[src/rtl/ps2_pkg.sv]
// ---------------------------------------------------------------------------
// ps2_pkg
// Shared definitions for the PS/2 scan-code receiver:
//   - prefix byte constants (extended E0, break F0)
//   - frame state encoding for the bit-level receiver
//   - packed event layout pushed into the event FIFO
//   - odd-parity helper
// No ports (package).
// ---------------------------------------------------------------------------
package ps2_pkg;

  localparam logic [7:0] PS2_EXT_PREFIX = 8'hE0;
  localparam logic [7:0] PS2_BRK_PREFIX = 8'hF0;

  // Event word: {ext, brk, code[7:0]}
  localparam int PS2_EVT_W = 10;

  typedef enum logic [1:0] {
    IDLE   = 2'd0,
    DATA   = 2'd1,
    PARITY = 2'd2,
    STOP   = 2'd3
  } frame_state_e;

  typedef struct packed {
    logic       ext;
    logic       brk;
    logic [7:0] code;
  } ps2_evt_t;

  // PS/2 uses odd parity: data bits plus parity bit hold an odd number of ones.
  function automatic logic odd_parity_ok(input logic [7:0] data, input logic par);
    return ^{data, par};
  endfunction

endpackage

[src/rtl/ps2_event_fifo.sv]
// ---------------------------------------------------------------------------
// ps2_event_fifo
// Parametrised show-ahead FIFO. The head word is visible on rd_data whenever
// the FIFO is non-empty and reads as zero when empty.
//
// Parameters:
//   DEPTH  entries (power of 2, >= 2)
//   W      word width
// Ports:
//   clk, rst        clock, synchronous active-high reset
//   push, push_data write request and word
//   pop             remove head (ignored while empty)
//   rd_data         head word (zero when empty)
//   level           registered occupancy, 0..DEPTH
//   full, empty     occupancy flags
//   overflow        one-cycle pulse: push dropped because FIFO was full
// ---------------------------------------------------------------------------
module ps2_event_fifo #(
  parameter int DEPTH = 8,
  parameter int W     = 10
) (
  input  logic                     clk,
  input  logic                     rst,
  input  logic                     push,
  input  logic [W-1:0]             push_data,
  input  logic                     pop,
  output logic [W-1:0]             rd_data,
  output logic [$clog2(DEPTH):0]   level,
  output logic                     full,
  output logic                     empty,
  output logic                     overflow
);

  localparam int AW = $clog2(DEPTH);

  logic [W-1:0]  mem_q [DEPTH];
  logic [AW-1:0] wr_ptr_q, wr_ptr_d;
  logic [AW-1:0] rd_ptr_q, rd_ptr_d;
  logic [AW:0]   level_q, level_d;
  logic          overflow_q, overflow_d;
  logic          do_push, do_pop;

  assign empty = (level_q == '0);
  assign full  = (level_q == (AW+1)'(DEPTH));

  // A push into a full FIFO still succeeds when the head leaves in the same
  // cycle, so the slot being freed is reused and the level holds.
  assign do_pop  = pop && !empty;
  assign do_push = push && (!full || do_pop);

  always_comb begin
    wr_ptr_d   = wr_ptr_q;
    rd_ptr_d   = rd_ptr_q;
    level_d    = level_q;
    overflow_d = push && !do_push;
    if (do_push) wr_ptr_d = wr_ptr_q + AW'(1);
    if (do_pop)  rd_ptr_d = rd_ptr_q + AW'(1);
    unique case ({do_push, do_pop})
      2'b10:   level_d = level_q + (AW+1)'(1);
      2'b01:   level_d = level_q - (AW+1)'(1);
      default: level_d = level_q;
    endcase
  end

  always_ff @(posedge clk) begin
    if (rst) begin
      wr_ptr_q   <= '0;
      rd_ptr_q   <= '0;
      level_q    <= '0;
      overflow_q <= 1'b0;
    end else begin
      wr_ptr_q   <= wr_ptr_d;
      rd_ptr_q   <= rd_ptr_d;
      level_q    <= level_d;
      overflow_q <= overflow_d;
    end
  end

  // Storage needs no reset: the read port is gated by empty.
  always_ff @(posedge clk) begin
    if (do_push) mem_q[wr_ptr_q] <= push_data;
  end

  assign rd_data  = empty ? '0 : mem_q[rd_ptr_q];
  assign level    = level_q;
  assign overflow = overflow_q;

endmodule

[src/rtl/ps2_scan_receiver.sv]
// ---------------------------------------------------------------------------
// ps2_scan_receiver
// PS/2 keyboard receiver: synchronises and glitch-filters the raw PS/2 clock,
// assembles 11-bit frames (start, 8 data LSB first, odd parity, stop), guards
// each frame with a watchdog, decodes E0/F0 prefixes into tagged key events
// and queues them in a show-ahead FIFO with a valid/ready output.
//
// Handshake: evt_valid is high while the FIFO head holds an event; the head
// (evt_code/evt_ext/evt_break) is stable until the cycle evt_valid & evt_ready
// is seen at a clk edge, at which point it is removed. Outputs read 0 while
// evt_valid is low.
//
// Parameters: FILTER_LEN, TIMEOUT_CYCLES, FIFO_DEPTH, FIFO_AW (derived).
// Ports:
//   clk, rst                   clock, synchronous active-high reset
//   ps2_clk, ps2_data          raw asynchronous PS/2 lines
//   evt_valid/evt_ready        event handshake
//   evt_code/evt_ext/evt_break head event fields
//   fifo_level                 queued event count
//   overflow                   pulse: event dropped, FIFO full
//   parity_err                 pulse: parity mismatch
//   frame_err                  pulse: bad stop bit or watchdog timeout
//
// Optional build macro PS2_REPEAT_FILTER_EN: suppresses typematic repeats of
// held keys using a 256-entry held-key bitmap indexed {ext, code[6:0]}.
// ---------------------------------------------------------------------------
module ps2_scan_receiver
  import ps2_pkg::*;
#(
  parameter int FILTER_LEN     = 4,
  parameter int TIMEOUT_CYCLES = 50000,
  parameter int FIFO_DEPTH     = 8,
  parameter int FIFO_AW        = $clog2(FIFO_DEPTH)
) (
  input  logic               clk,
  input  logic               rst,
  input  logic               ps2_clk,
  input  logic               ps2_data,
  output logic               evt_valid,
  input  logic               evt_ready,
  output logic [7:0]         evt_code,
  output logic               evt_ext,
  output logic               evt_break,
  output logic [FIFO_AW:0]   fifo_level,
  output logic               overflow,
  output logic               parity_err,
  output logic               frame_err
);

  localparam int FCW = (FILTER_LEN > 1) ? $clog2(FILTER_LEN) : 1;
  localparam int WDW = $clog2(TIMEOUT_CYCLES + 1);

  // ---------------- synchronisers (lines idle high) ----------------
  logic clk_meta_q, clk_sync_q, dat_meta_q, dat_sync_q;

  always_ff @(posedge clk) begin
    if (rst) begin
      clk_meta_q <= 1'b1;
      clk_sync_q <= 1'b1;
      dat_meta_q <= 1'b1;
      dat_sync_q <= 1'b1;
    end else begin
      clk_meta_q <= ps2_clk;
      clk_sync_q <= clk_meta_q;
      dat_meta_q <= ps2_data;
      dat_sync_q <= dat_meta_q;
    end
  end

  // ---------------- clock filter + falling-edge strobe ----------------
  logic           filt_q, filt_d;
  logic [FCW-1:0] fcnt_q, fcnt_d;
  logic           strobe_q, strobe_d;

  // fcnt counts consecutive samples that disagree with the filtered level;
  // any agreeing sample restarts the count.
  always_comb begin
    filt_d   = filt_q;
    fcnt_d   = '0;
    strobe_d = 1'b0;
    if (clk_sync_q != filt_q) begin
      if (fcnt_q == FCW'(FILTER_LEN - 1)) begin
        filt_d   = clk_sync_q;
        strobe_d = filt_q;  // only the 1->0 change strobes
      end else begin
        fcnt_d = fcnt_q + FCW'(1);
      end
    end
  end

  always_ff @(posedge clk) begin
    if (rst) begin
      filt_q   <= 1'b1;
      fcnt_q   <= '0;
      strobe_q <= 1'b0;
    end else begin
      filt_q   <= filt_d;
      fcnt_q   <= fcnt_d;
      strobe_q <= strobe_d;
    end
  end

  // ---------------- frame FSM, watchdog and prefix decoder ----------------
  frame_state_e   state_q, state_d;
  logic [2:0]     bit_cnt_q, bit_cnt_d;
  logic [7:0]     shift_q, shift_d;
  logic           par_q, par_d;
  logic [WDW-1:0] wd_q, wd_d;
  logic           ext_q, ext_d;
  logic           brk_q, brk_d;
  logic           push_q, push_d;
  ps2_evt_t       push_evt_q, push_evt_d;
  logic           perr_q, perr_d;
  logic           ferr_q, ferr_d;
`ifdef PS2_REPEAT_FILTER_EN
  logic [255:0]   held_q, held_d;
  logic [7:0]     held_idx;
`endif

  always_comb begin
    state_d    = state_q;
    bit_cnt_d  = bit_cnt_q;
    shift_d    = shift_q;
    par_d      = par_q;
    wd_d       = wd_q;
    ext_d      = ext_q;
    brk_d      = brk_q;
    push_d     = 1'b0;
    push_evt_d = push_evt_q;
    perr_d     = 1'b0;
    ferr_d     = 1'b0;
`ifdef PS2_REPEAT_FILTER_EN
    held_d     = held_q;
    held_idx   = {ext_q, shift_q[6:0]};
`endif

    if (state_q == IDLE) begin
      wd_d = '0;
      // A strobe with data high cannot be a start bit; ignore it.
      if (strobe_q && !dat_sync_q) begin
        state_d   = DATA;
        bit_cnt_d = '0;
      end
    end else if (strobe_q) begin
      wd_d = '0;
      unique case (state_q)
        DATA: begin
          shift_d   = {dat_sync_q, shift_q[7:1]};
          bit_cnt_d = bit_cnt_q + 3'd1;
          if (bit_cnt_q == 3'd7) state_d = PARITY;
        end
        PARITY: begin
          par_d   = dat_sync_q;
          state_d = STOP;
        end
        STOP: begin
          state_d = IDLE;
          if (!dat_sync_q) begin
            ferr_d = 1'b1;
            ext_d  = 1'b0;
            brk_d  = 1'b0;
          end else if (!odd_parity_ok(shift_q, par_q)) begin
            perr_d = 1'b1;
            ext_d  = 1'b0;
            brk_d  = 1'b0;
          end else if (shift_q == PS2_EXT_PREFIX) begin
            ext_d = 1'b1;
          end else if (shift_q == PS2_BRK_PREFIX) begin
            brk_d = 1'b1;
          end else begin
            push_d          = 1'b1;
            push_evt_d.ext  = ext_q;
            push_evt_d.brk  = brk_q;
            push_evt_d.code = shift_q;
            ext_d           = 1'b0;
            brk_d           = 1'b0;
`ifdef PS2_REPEAT_FILTER_EN
            // Codes with bit 7 set are outside the bitmap and always pass.
            if (!shift_q[7]) begin
              if (brk_q)                  held_d[held_idx] = 1'b0;
              else if (held_q[held_idx])  push_d = 1'b0;
              else                        held_d[held_idx] = 1'b1;
            end
`endif
          end
        end
        default: state_d = IDLE;
      endcase
    end else if (wd_q == WDW'(TIMEOUT_CYCLES - 1)) begin
      // No falling edge for TIMEOUT_CYCLES clocks: abandon the frame.
      state_d = IDLE;
      wd_d    = '0;
      ferr_d  = 1'b1;
      ext_d   = 1'b0;
      brk_d   = 1'b0;
    end else begin
      wd_d = wd_q + WDW'(1);
    end
  end

  always_ff @(posedge clk) begin
    if (rst) begin
      state_q    <= IDLE;
      bit_cnt_q  <= '0;
      shift_q    <= '0;
      par_q      <= 1'b0;
      wd_q       <= '0;
      ext_q      <= 1'b0;
      brk_q      <= 1'b0;
      push_q     <= 1'b0;
      push_evt_q <= '0;
      perr_q     <= 1'b0;
      ferr_q     <= 1'b0;
    end else begin
      state_q    <= state_d;
      bit_cnt_q  <= bit_cnt_d;
      shift_q    <= shift_d;
      par_q      <= par_d;
      wd_q       <= wd_d;
      ext_q      <= ext_d;
      brk_q      <= brk_d;
      push_q     <= push_d;
      push_evt_q <= push_evt_d;
      perr_q     <= perr_d;
      ferr_q     <= ferr_d;
    end
  end

`ifdef PS2_REPEAT_FILTER_EN
  always_ff @(posedge clk) begin
    if (rst) held_q <= '0;
    else     held_q <= held_d;
  end
`endif

  // ---------------- event queue ----------------
  ps2_evt_t head;
  logic     fifo_empty;
  logic     fifo_full_unused;

  ps2_event_fifo #(
    .DEPTH (FIFO_DEPTH),
    .W     (PS2_EVT_W)
  ) u_fifo (
    .clk       (clk),
    .rst       (rst),
    .push      (push_q),
    .push_data (push_evt_q),
    .pop       (evt_ready),
    .rd_data   (head),
    .level     (fifo_level),
    .full      (fifo_full_unused),
    .empty     (fifo_empty),
    .overflow  (overflow)
  );

  assign evt_valid  = !fifo_empty;
  assign evt_code   = head.code;
  assign evt_ext    = head.ext;
  assign evt_break  = head.brk;
  assign parity_err = perr_q;
  assign frame_err  = ferr_q;

endmodule

[config.mk]
export PLATFORM = ihp-sg13g2
export DESIGN_NAME = ps2_scan_receiver
export DESIGN_NICKNAME = d
export VERILOG_FILES = /design/src/rtl/ps2_pkg.sv /design/src/rtl/ps2_event_fifo.sv /design/src/rtl/ps2_scan_receiver.sv
export SDC_FILE = /design/constraint.sdc
export NUM_CORES = 1
export LEC_CHECK = 0
export BUFFER_PORTS_ARGS = -buffer_cell sg13g2_buf_2
export CELL_PAD_IN_SITES_DETAIL_PLACEMENT = 1
export CELL_PAD_IN_SITES_GLOBAL_PLACEMENT = 1
export CORE_MARGIN = 18
export CORE_UTILIZATION = 53
export CTS_BUF_LIST = sg13g2_buf_8
export DETAILED_ROUTE_END_ITERATION = 12
export PLACE_DENSITY_LB_ADDON = 0.1
export SYNTH_ARGS = -nofsm -noshare
export SYNTH_HDL_FRONTEND = slang
export SYNTH_SLANG_ARGS = --single-unit
[constraint.sdc]
create_clock -name clk -period 1.5 [get_ports clk]
set_input_delay 0.3 -clock clk [delete_from_list [all_inputs] [get_ports clk]]
set_output_delay 0.3 -clock clk [all_outputs]
set_load 0.02 [all_outputs]
==> impl_metrics.py, run 1 <==
metrics = {
    "status": {
        "outcome": "finished with violations",
        "violations": "fanout limit",
    },
    "place": {
        "routabilityCongestion": 0.456,
        "place_inst": 802,
        "placed_area_sq_mm": 0.0144,
        "pre_cts_ws_ns": 0.0212,
        "hpwlAfterDp_um": 16900,
        "portBuffers": 22,
    },
    "clock_network": {
        "cts_sinks": 147,
        "ctsHoldBuffers": 0,
        "cts_tree": "built",
        "clockRootBuffer": "buf_8",
        "clk_path_buf_depth": 3,
        "cts_buffers": 49,
        "htreeDepth": 5,
        "clkTransAtPathRegs_ns": 0.03,
        "clock_latency_ns": 0.31,
    },
    "logic_synthesis": {
        "yosys-top-cells-count": "dfrbpq_1 (147), mux2_1 (83), nand2_1 (54)",
        "ys_warn_count": 1,
        "syn_area_per_cell_sq_um": 20.7,
        "synthFlopType": "dfrbpq_1",
        "syn_inst": 625,
        "yosysTopAreaCell": "dfrbpq_1",
        "synth.top_cell.area_share_pct": 55.7,
        "synth-seq-cells": 147,
        "synth_area_leaders": "dfrbpq_1 (56%), mux2_1 (12%), mux4_1 (5.9%)",
        "synth-seq-area-share_pct": 55.7,
        "ys_types": 33,
        "yosysMostFrequentCell": "dfrbpq_1",
        "synth_area_sq_mm": 0.0129,
    },
    "setup_path": {
        "end_kind": "register",
        "path_buf_inv": 2,
        "critPathRequiredTime_ns": 1.68,
        "critPathSlowestCell": "dfrbpq_1",
        "path_delay_family": "XOR/XNOR gates",
        "path_class": "register to register",
        "worstPathCellList": "xnor2_1, xnor2_1, xor2_1, buf_2, a21oi_2, nor4_2, buf_2, mux2_1",
        "slowest_delay_ns": 0.21,
        "crit_arrival_ns": 1.67,
        "start_kind": "register",
        "cp_max_fo": 4,
    },
    "route": {
        "ant_nets": 0,
        "first_pass_iters": 4,
        "avgViaCountPerCell": 5.78,
        "finalWirelength_um": 23700,
        "wl_per_cell_um": 27.0,
        "via_count": 5083,
        "drc_errors": 0,
        "drt_iter0_drc": 278,
    },
    "floorplanning": {
        "die-width_um": 192,
        "tap_cells": 0,
        "die_h_um": 192,
        "die-area_sq_mm": 0.0369,
        "initial_core_util_pct": 53.6,
        "num_rows": 41,
        "core-area_sq_mm": 0.0241,
        "pin_count": 23,
    },
    "final_layout": {
        "layout-drive-gt1-share_pct": 14.0,
        "nets": 874,
        "final_area_sq_mm": 0.0160,
        "synthToLayoutAreaGrowth_pct": 24.1,
        "multiInputGateArea_sq_mm": 0.00527,
        "final.fill_count": 1438,
        "finalCoreUtilization_pct": 66.5,
        "finalNonFillerCells": 880,
        "diodes": 0,
        "regArea_sq_mm": 0.00721,
    },
    "timing": {
        "slew-limit-headroom_pct": 89.4,
        "drv_fanout": 1,
        "rsz0062_at_grt": "true",
        "fin_crit_sh_pct": 99.4,
        "timing.fmax_mhz": 671,
        "layout_min_cycle_time_ns": 1.49,
        "skew_ns": 0.00808,
        "setup_violations": 0,
        "whs_ns": 0.163,
        "fin_setup_tns_ns": 0,
        "finalHoldViolCount": 0,
        "worst_pin_slew_ns": 0.265,
        "fin_ws_ns": 0.00931,
        "finalMaxSlewViolations": 0,
    },
    "global_route": {
        "antenna_found_initial": 0,
        "grt_pass1_vias": 5502,
        "grt_max_degree": 17,
        "track_usage_pct": 8.90,
        "grt_pass1_wl_um": 37600,
        "grt_overflow": 0,
    },
    "min_path": {
        "min_path_type": "primary input to register",
    },
    "job": {
        "drv_cap": 0,
    },
    "power": {
        "power.share.clock_pct": 40.6,
        "power_mw": 9.09,
        "power_frac_seq_pct": 58.4,
        "power_per_cell_area_mw_per_mm2": 567,
        "comb_power_share_pct": 1.0,
        "leakagePower_nw": 511,
        "swShare_pct": 14.9,
        "peakVddDrop_mv": 5.28,
        "p_sw_mw": 1.36,
        "internal_power_mw": 7.74,
    },
}
-- metal layers --
metal / part of all wire [%] / global-route usage, % / wire [um] / up-vias
Metal5: 0 / 0 / 0 / -
Metal4: 2.1 / 0.0727 / 498 / 0
Metal2: 61 / 24.9 / 14500 / 2353
Metal1: - / - / - / 2643
Metal3: 37 / 12.1 / 8710 / 87
-- cells in the final DEF, fill, tap and decap left out --
cell,count
a21o_1,1
a21oi_1,19
a21oi_2,11
a221oi_1,4
a22oi_1,4
and2_1,6
and3_1,1
and4_1,3
buf_1,54
buf_16,2
buf_2,21
buf_4,8
buf_8,65
dfrbpq_1,144
dfrbpq_2,3
inv_1,31
mux2_1,83
mux4_1,20
nand2_1,48
nand2_2,6
nand2b_1,16
nand3_1,16
nand3b_1,4
nand4_1,9
nor2_1,44
nor2_2,2
nor2b_1,17
nor2b_2,1
nor3_1,10
nor3_2,2
nor4_1,3
nor4_2,1
o21ai_1,23
or2_1,7
or2_2,1
or3_1,1
or4_1,5
tiehi,147
xnor2_1,25
xor2_1,12
-- kinds of logic (layout without fill, tap and decap cells) --
group / after synthesis / count (layout) / share of synthesized area [%]
and+or+nand+nor: 203 / 203 / 13.7
DFF: 147 / 147 / 55.7
buffers and inverters: 72 / 181 / 4.09
xor gates and xnor gates: 37 / 37 / 4.16
AOI/OAI and AO/OA: 62 / 62 / 4.73
other: 1 / 147 / 0.0562
muxes: 103 / 103 / 17.6
-- worst paths after layout --
kind	slack, ns	cells past startpoint	to	start
max	0.009	8	push_evt_q[8]	par_q
min	0.16	2	clk_meta_q	ps2_clk
max reg2reg	0.009	8	push_evt_q[8]	par_q
min reg2reg	0.29	2	push_evt_q[1]	push_evt_q[1]
-- what timing repair did --
item | CTS | global route
setup buffers | 3 | 13
gates cloned | 0 | 0
resized for setup | 20 | 22
pin swaps | 1 | 9
setup endpoints to repair | 10 | 44
-- power groups by stage --
stage	Combinational, mW	Sequential (mW)	Clock, mW
2_1_floorplan	0.0617	5.35	0
3_3_place_gp	0.0759	5.35	0
3_5_place_dp	0.0780	5.35	0
4_1_cts	0.0786	5.31	3.72
5_1_grt	0.105	5.31	3.93
6_report	0.0904	5.31	3.69
-- flip-flops by register name (all words and copies together) (netlist names), 2 cells and up, named ones only --
name	flops
bit_cnt_q	3
fcnt_q	2
push_evt_q	10
shift_q	8
state_q	2
u_fifo.level	4
u_fifo.mem_q	80
u_fifo.rd_ptr_q	3
u_fifo.wr_ptr_q	3
wd_q	16
-- layout make-up --
| cell class | instances | share of cell area (%) |
|---|---|---|
| clock buffer | 49 | 7.21 |
| clock inverter | 13 | 0.441 |
| inverter | 18 | 0.611 |
| multi-input combinational | 405 | 32.9 |
| sequential | 147 | 44.9 |
| tie | 147 | 6.65 |
| timing repair buffer | 101 | 7.28 |
(Power assumes the default switching activity.)
==> inputs of run 2 (changes only) <==
--- a/config.mk
+++ b/config.mk
@@ -13,6 +13,7 @@
 export CTS_BUF_LIST = sg13g2_buf_8
 export DETAILED_ROUTE_END_ITERATION = 12
 export PLACE_DENSITY_LB_ADDON = 0.1
+export SETUP_SLACK_MARGIN = 0.1
 export SYNTH_ARGS = -nofsm -noshare
 export SYNTH_HDL_FRONTEND = slang
 export SYNTH_SLANG_ARGS = --single-unit
==> run 2 against run 1 <==
Against the previous run:
- the run still ends with fanout limit unresolved
- non-clock buffer count is 20 higher
- clock-buffer cell count stayed put
- design area is 2.3% higher
- sequential cell count stayed put
- critical endpoint is now evt_code[6]
==> impl_metrics.py, run 2 (synthesis gave the netlist of run 1 again) <==
metrics = {
    "floorplanning": {
        "tap_cells": 0,
        "num_rows": 41,
        "die-area_sq_mm": 0.0369,
        "initial_core_util_pct": 53.6,
        "core-area_sq_mm": 0.0241,
        "die-width_um": 192,
        "pin_count": 23,
        "die_h_um": 192,
    },
    "timing": {
        "slew-limit-headroom_pct": 89.7,
        "finalHoldViolCount": 0,
        "finalMaxSlewViolations": 0,
        "setup_violations": 0,
        "skew_ns": 0.00805,
        "rsz0062_at_grt": "true",
        "fin_setup_tns_ns": 0,
        "layout_min_cycle_time_ns": 1.47,
        "worst_pin_slew_ns": 0.259,
        "fin_crit_sh_pct": 97.8,
        "timing.fmax_mhz": 682,
        "drv_fanout": 1,
    },
    "final_layout": {
        "top_register": "u_fifo.mem_q",
        "nets": 894,
        "synthToLayoutAreaGrowth_pct": 26.9,
        "diodes": 0,
        "multiInputGateArea_sq_mm": 0.00532,
        "final.fill_count": 1387,
        "top_regs": "u_fifo.mem_q: 80 flops, wd_q: 16 flops, push_evt_q: 10 flops",
        "layout_commonest_cell": "tiehi",
        "largest_reg_flops": 80,
        "final_cell_mix": "tiehi (147), dfrbpq_1 (137), mux2_1 (83)",
        "layout-drive-gt1-share_pct": 16.1,
        "finalNonFillerCells": 900,
        "regArea_sq_mm": 0.00722,
    },
    "clock_network": {
        "clock_latency_ns": 0.30,
        "clkTransAtPathRegs_ns": 0.03,
        "clk_path_buf_depth": 3,
        "clockRootBuffer": "buf_8",
        "cts_sinks": 147,
        "cts_tree": "built",
        "htreeDepth": 5,
        "ctsHoldBuffers": 0,
        "cts_buffers": 49,
    },
    "min_path": {
        "min_path_type": "primary input to register",
    },
    "setup_path": {
        "start_kind": "register",
        "cpMostUsedCell": "buf_8",
        "worst-r2r-setup-slack_ns": 0.04,
        "path_delay_family": "buffers and inverters",
        "cp_max_fo": 6,
        "crit_arrival_ns": 1.17,
        "critPathSlowestCell": "mux4_1",
        "critPathRequiredTime_ns": 1.20,
        "end_kind": "primary output",
        "path_buf_inv": 3,
        "worstPathCellList": "buf_8, buf_16, mux4_1, nand2_2, a21oi_2, buf_8",
        "path_class": "register to primary output",
        "slowest_delay_ns": 0.24,
    },
    "route": {
        "metal3_length_um": 8930,
        "metal2Wirelength_um": 15000,
        "finalWirelength_um": 24900,
        "first_pass_iters": 4,
        "via_count": 5184,
        "drc_errors": 0,
        "drt_iter0_drc": 239,
        "top_layer": "Metal4",
        "wl_per_cell_um": 27.7,
        "avgViaCountPerCell": 5.76,
        "wl_metal4_um": 1050,
        "ant_nets": 0,
    },
    "global_route": {
        "grt_pass1_vias": 5554,
        "grt_pass1_wl_um": 38400,
        "track_usage_pct": 9.11,
        "antenna_found_initial": 0,
        "grt_max_degree": 17,
        "grt_overflow": 0,
    },
    "place": {
        "hpwlAfterDp_um": 16900,
        "routabilityCongestion": 0.456,
        "place_inst": 802,
        "portBuffers": 22,
    },
    "power": {
        "leakagePower_nw": 502,
        "peakVddDrop_mv": 8.85,
        "power_per_cell_area_mw_per_mm2": 555,
    },
    "status": {
        "outcome": "finished with violations",
        "violations": "fanout limit",
    },
    "job": {
        "drv_cap": 0,
    },
}
[run 2: changes by cell type in the layout (fill, tap and decap cells not counted), moves of 3 or more]
cell      previous run  this run
buf_1               54        69
buf_8               65        72
dfrbpq_1           144       137
dfrbpq_2             3        10
a21oi_1             19        16
a21oi_2             11        14
buf_2               21        18
[run 2: repair_timing]
| action | 4_1_cts | 5_1_grt |
|---|---|---|
| endpoints found under the setup margin | 32 | 114 |
| pin swaps | 9 | 24 |
| hold endpoints to repair | 0 | 0 |
| setup buffers | 11 | 25 |
| gates resized for setup | 36 | 39 |
[run 2: stage by stage]
stage          setup slack [ns]  total power [mW]  utilization (%)  hold slack, ns  instance area [sq um]
2_1_floorplan             0.169              5.41                -           0.262                  14000
4_1_cts                  0.0156              9.11             66.2           0.145                  16000
5_1_grt                 -0.0547              9.35             68.1           0.144                  16400
3_5_place_dp             0.0212              5.43             59.5           0.279                  14400
6_report                 0.0333              9.10             68.1           0.166                  16400
3_3_place_gp             0.0941              5.43             59.5           0.274                  14400
[run 2: power breakdown]
group | switching [mW] | internal [mW]
Sequential | 0.00335 | 5.31
Combinational | 0.0760 | 0.0147
Clock | 1.29 | 2.41
Total | 1.36 | 7.74
[run 2: area by class of cell]
class	instances	share of cell area, %
sequential	147	44.0
multi-input combinational	405	32.4
timing repair buffer	121	8.89
clock buffer	49	7.05
tie	147	6.50
inverter	18	0.675
clock inverter	13	0.431
[run 2: worst reg2reg max path, delay by kind of cell, from the launching register on]
| family | cells | stage delay (ns) |
|---|---|---|
| buf+inv | 2 | 0.23 |
| flops | 1 | 0.20 |
| compound gates | 1 | 0.04 |
| xor+xnor | 3 | 0.51 |
| mux | 1 | 0.13 |
| simple gates | 1 | 0.23 |
[run 2: routing by layer]
metal / GRT usage, % / up-vias
Metal1: - / 2680
Metal2: 25.4 / 2374
Metal5: 0 / -
Metal3: 12.2 / 130
Metal4: 0.351 / 0
[run 2: final timing paths]
| kind | from | endpoint | cells after the start |
|---|---|---|---|
| hold reg to reg | u_fifo.mem_q[7][5] | u_fifo.mem_q[7][5] | 2 |
| setup / recovery | register | evt_code[6] | 6 |
| hold / removal | ps2_clk | clk_meta_q | 2 |
| setup reg to reg | par_q | push_evt_q[4] | 8 |
==> inputs of run 3 (changes only) <==
--- a/config.mk
+++ b/config.mk
@@ -13,7 +13,7 @@
 export CTS_BUF_LIST = sg13g2_buf_8
 export DETAILED_ROUTE_END_ITERATION = 12
 export PLACE_DENSITY_LB_ADDON = 0.1
-export SETUP_SLACK_MARGIN = 0.1
+export SETUP_SLACK_MARGIN = 0.4
 export SYNTH_ARGS = -nofsm -noshare
 export SYNTH_HDL_FRONTEND = slang
 export SYNTH_SLANG_ARGS = --single-unit
==> run 3 against run 2 <==
Against the previous run:
- critical endpoint is now evt_code[3]
- critical path depth unchanged
- total power up 0.13%
- sequential cell count unchanged
- clock skew up 0.0029 ns
- the run still ends with fanout limit unresolved
- sequential power about the same
- non-clock buffer count up 40
- highest routed layer unchanged
- sequential share of layout area down 1.4 points
==> impl_metrics.py, run 3 (synthesis gave the netlist of run 1 again) <==
metrics = {
    "timing": {
        "finalMaxSlewViolations": 0,
        "timing.fmax_mhz": 669,
        "drv_fanout": 1,
        "worst_pin_slew_ns": 0.298,
        "fin_crit_sh_pct": 99.7,
        "skew_ns": 0.0110,
        "finalHoldViolCount": 0,
        "rsz0062_at_grt": "true",
        "slew-limit-headroom_pct": 88.1,
        "setup_violations": 0,
        "fin_ws_ns": 0.00523,
        "layout_min_cycle_time_ns": 1.49,
    },
    "route": {
        "wl_per_cell_um": 28.5,
        "finalWirelength_um": 26800,
        "ant_nets": 0,
        "drc_errors": 0,
        "drt_iter0_drc": 323,
        "via_count": 5520,
        "avgViaCountPerCell": 5.87,
        "first_pass_iters": 5,
    },
    "global_route": {
        "grt-busiest-layer": "Metal2",
        "grt_pass1_wl_um": 38700,
        "grt_use_metal3_pct": 12.6,
        "grt_pass1_vias": 5601,
        "grt_overflow": 0,
        "grtUsagemetal2_pct": 25.4,
        "antenna_found_initial": 0,
        "track_usage_pct": 9.18,
        "grt_max_degree": 17,
        "metal4_usage_pct": 0.206,
    },
    "setup_path": {
        "path_class": "register to primary output",
        "slowest_delay_ns": 0.26,
        "path_delay_family": "buffers and inverters",
        "critPathRequiredTime_ns": 1.20,
        "critPathSlowestCell": "dfrbpq_2",
        "worstPathCellList": "buf_2, buf_8, mux4_1, nand2b_1, a21oi_2, buf_8",
        "end_kind": "primary output",
        "cp_max_fo": 7,
        "path_buf_inv": 3,
        "crit_arrival_ns": 1.19,
        "start_kind": "register",
        "cpMostUsedCell": "buf_8",
        "r2r_start": "par_q",
    },
    "final_layout": {
        "multiInputGateArea_sq_mm": 0.00538,
        "diodes": 0,
        "largest_reg_flops": 80,
        "top_register": "u_fifo.mem_q",
        "final.fill_count": 1397,
        "finalCoreUtilization_pct": 70.4,
        "synthToLayoutAreaGrowth_pct": 31.4,
        "top_regs": "u_fifo.mem_q: 80 flops, wd_q: 16 flops, push_evt_q: 10 flops",
        "layout_commonest_cell": "tiehi",
        "regArea_sq_mm": 0.00724,
        "layout-drive-gt1-share_pct": 21.1,
        "nets": 934,
        "final_cell_mix": "tiehi (147), dfrbpq_1 (127), mux2_1 (83)",
    },
    "clock_network": {
        "clkTransAtPathRegs_ns": 0.03,
        "clock_latency_ns": 0.31,
        "cts_sinks": 147,
        "htreeDepth": 5,
        "ctsHoldBuffers": 0,
        "cts_buffers": 49,
        "clk_path_buf_depth": 3,
        "clockRootBuffer": "buf_8",
        "cts_tree": "built",
    },
    "floorplanning": {
        "core-area_sq_mm": 0.0241,
        "initial_core_util_pct": 53.6,
        "tap_cells": 0,
        "die-width_um": 192,
        "die_h_um": 192,
        "num_rows": 41,
        "pin_count": 23,
        "die-area_sq_mm": 0.0369,
    },
    "status": {
        "outcome": "finished with violations",
        "violations": "fanout limit",
    },
    "place": {
        "routabilityCongestion": 0.459,
        "hpwlAfterDp_um": 16300,
        "pre_cts_ws_ns": 0.0315,
        "portBuffers": 22,
    },
    "power": {
        "power_per_cell_area_mw_per_mm2": 537,
        "leakagePower_nw": 462,
        "peakVddDrop_mv": 17.8,
    },
    "min_path": {
        "hold_path.startpoint": "ps2_data",
        "min_path_type": "primary input to register",
    },
    "job": {
        "drv_cap": 0,
    },
}
==> run 3: cell types whose count changed in the layout (fill, tap and decap cells not counted), moves of 4 or more <==
cell,previous run,this run
buf_8,72,77
dfrbpq_1,137,127
nor2_1,44,37
dfrbpq_2,10,20
nor2_2,2,9
buf_2,18,38
buf_1,69,82
nand2_2,7,11
nand2_1,47,43
==> run 3: timing repair <==
item | CTS | global route
endpoints found under the setup margin | 138 | 137
gates resized for setup | 64 | 53
setup buffers | 51 | 28
pin swaps | 31 | 27
==> run 3: worst register-to-register path, stage by stage (launching register included) <==
cell and delay (ns):
dfrbpq_2 0.19, xnor2_1 0.16, xnor2_1 0.16, buf_1 0.11, xor2_1 0.20, buf_2 0.14
xnor2_1 0.12, a21oi_1 0.13, o21ai_1 0.13
==> run 3: metrics by stage <==
stage               setup TNS [ns]  hold WS [ns]  power, mW  area (sq um)  std cells
floorplan                        0         0.259       5.41         14300        771
global placement                 0         0.267       5.43         14400        799
detailed placement               0         0.275       5.43         14400        799
CTS                         -0.168         0.144       9.11         16400        913
global route                -0.835         0.130       9.36         17000        941
finish                           0         0.160       9.11         17000        941
==> run 3: worst paths after layout <==
path / end / slack [ns] / cells past startpoint
max: evt_code[3] / 0.005 / 6
min: dat_meta_q / 0.16 / 2
max reg2reg: push_evt_q[0] / 0.005 / 8
min reg2reg: dat_sync_q / 0.28 / 1
==> run 3: cell type report <==
| type | instances | area share (%) |
|---|---|---|
| clock buffer | 49 | 6.81 |
| multi-input combinational | 405 | 31.7 |
| sequential | 147 | 42.6 |
| timing repair buffer | 161 | 11.4 |
| clock inverter | 14 | 0.449 |
| tie | 147 | 6.28 |
| inverter | 18 | 0.673 |
==> run 3: metal layers <==
metal,vias up,wire length (um)
Metal1,2771,-
Metal2,2609,16000
Metal3,140,9750
Metal4,0,1070
Metal5,-,0
==> run 3: power by group <==
group / internal (mW) / switching, mW
Clock: 2.42 / 1.29
Sequential: 5.31 / 0.00332
Combinational: 0.0143 / 0.0788
Total: 7.74 / 1.37
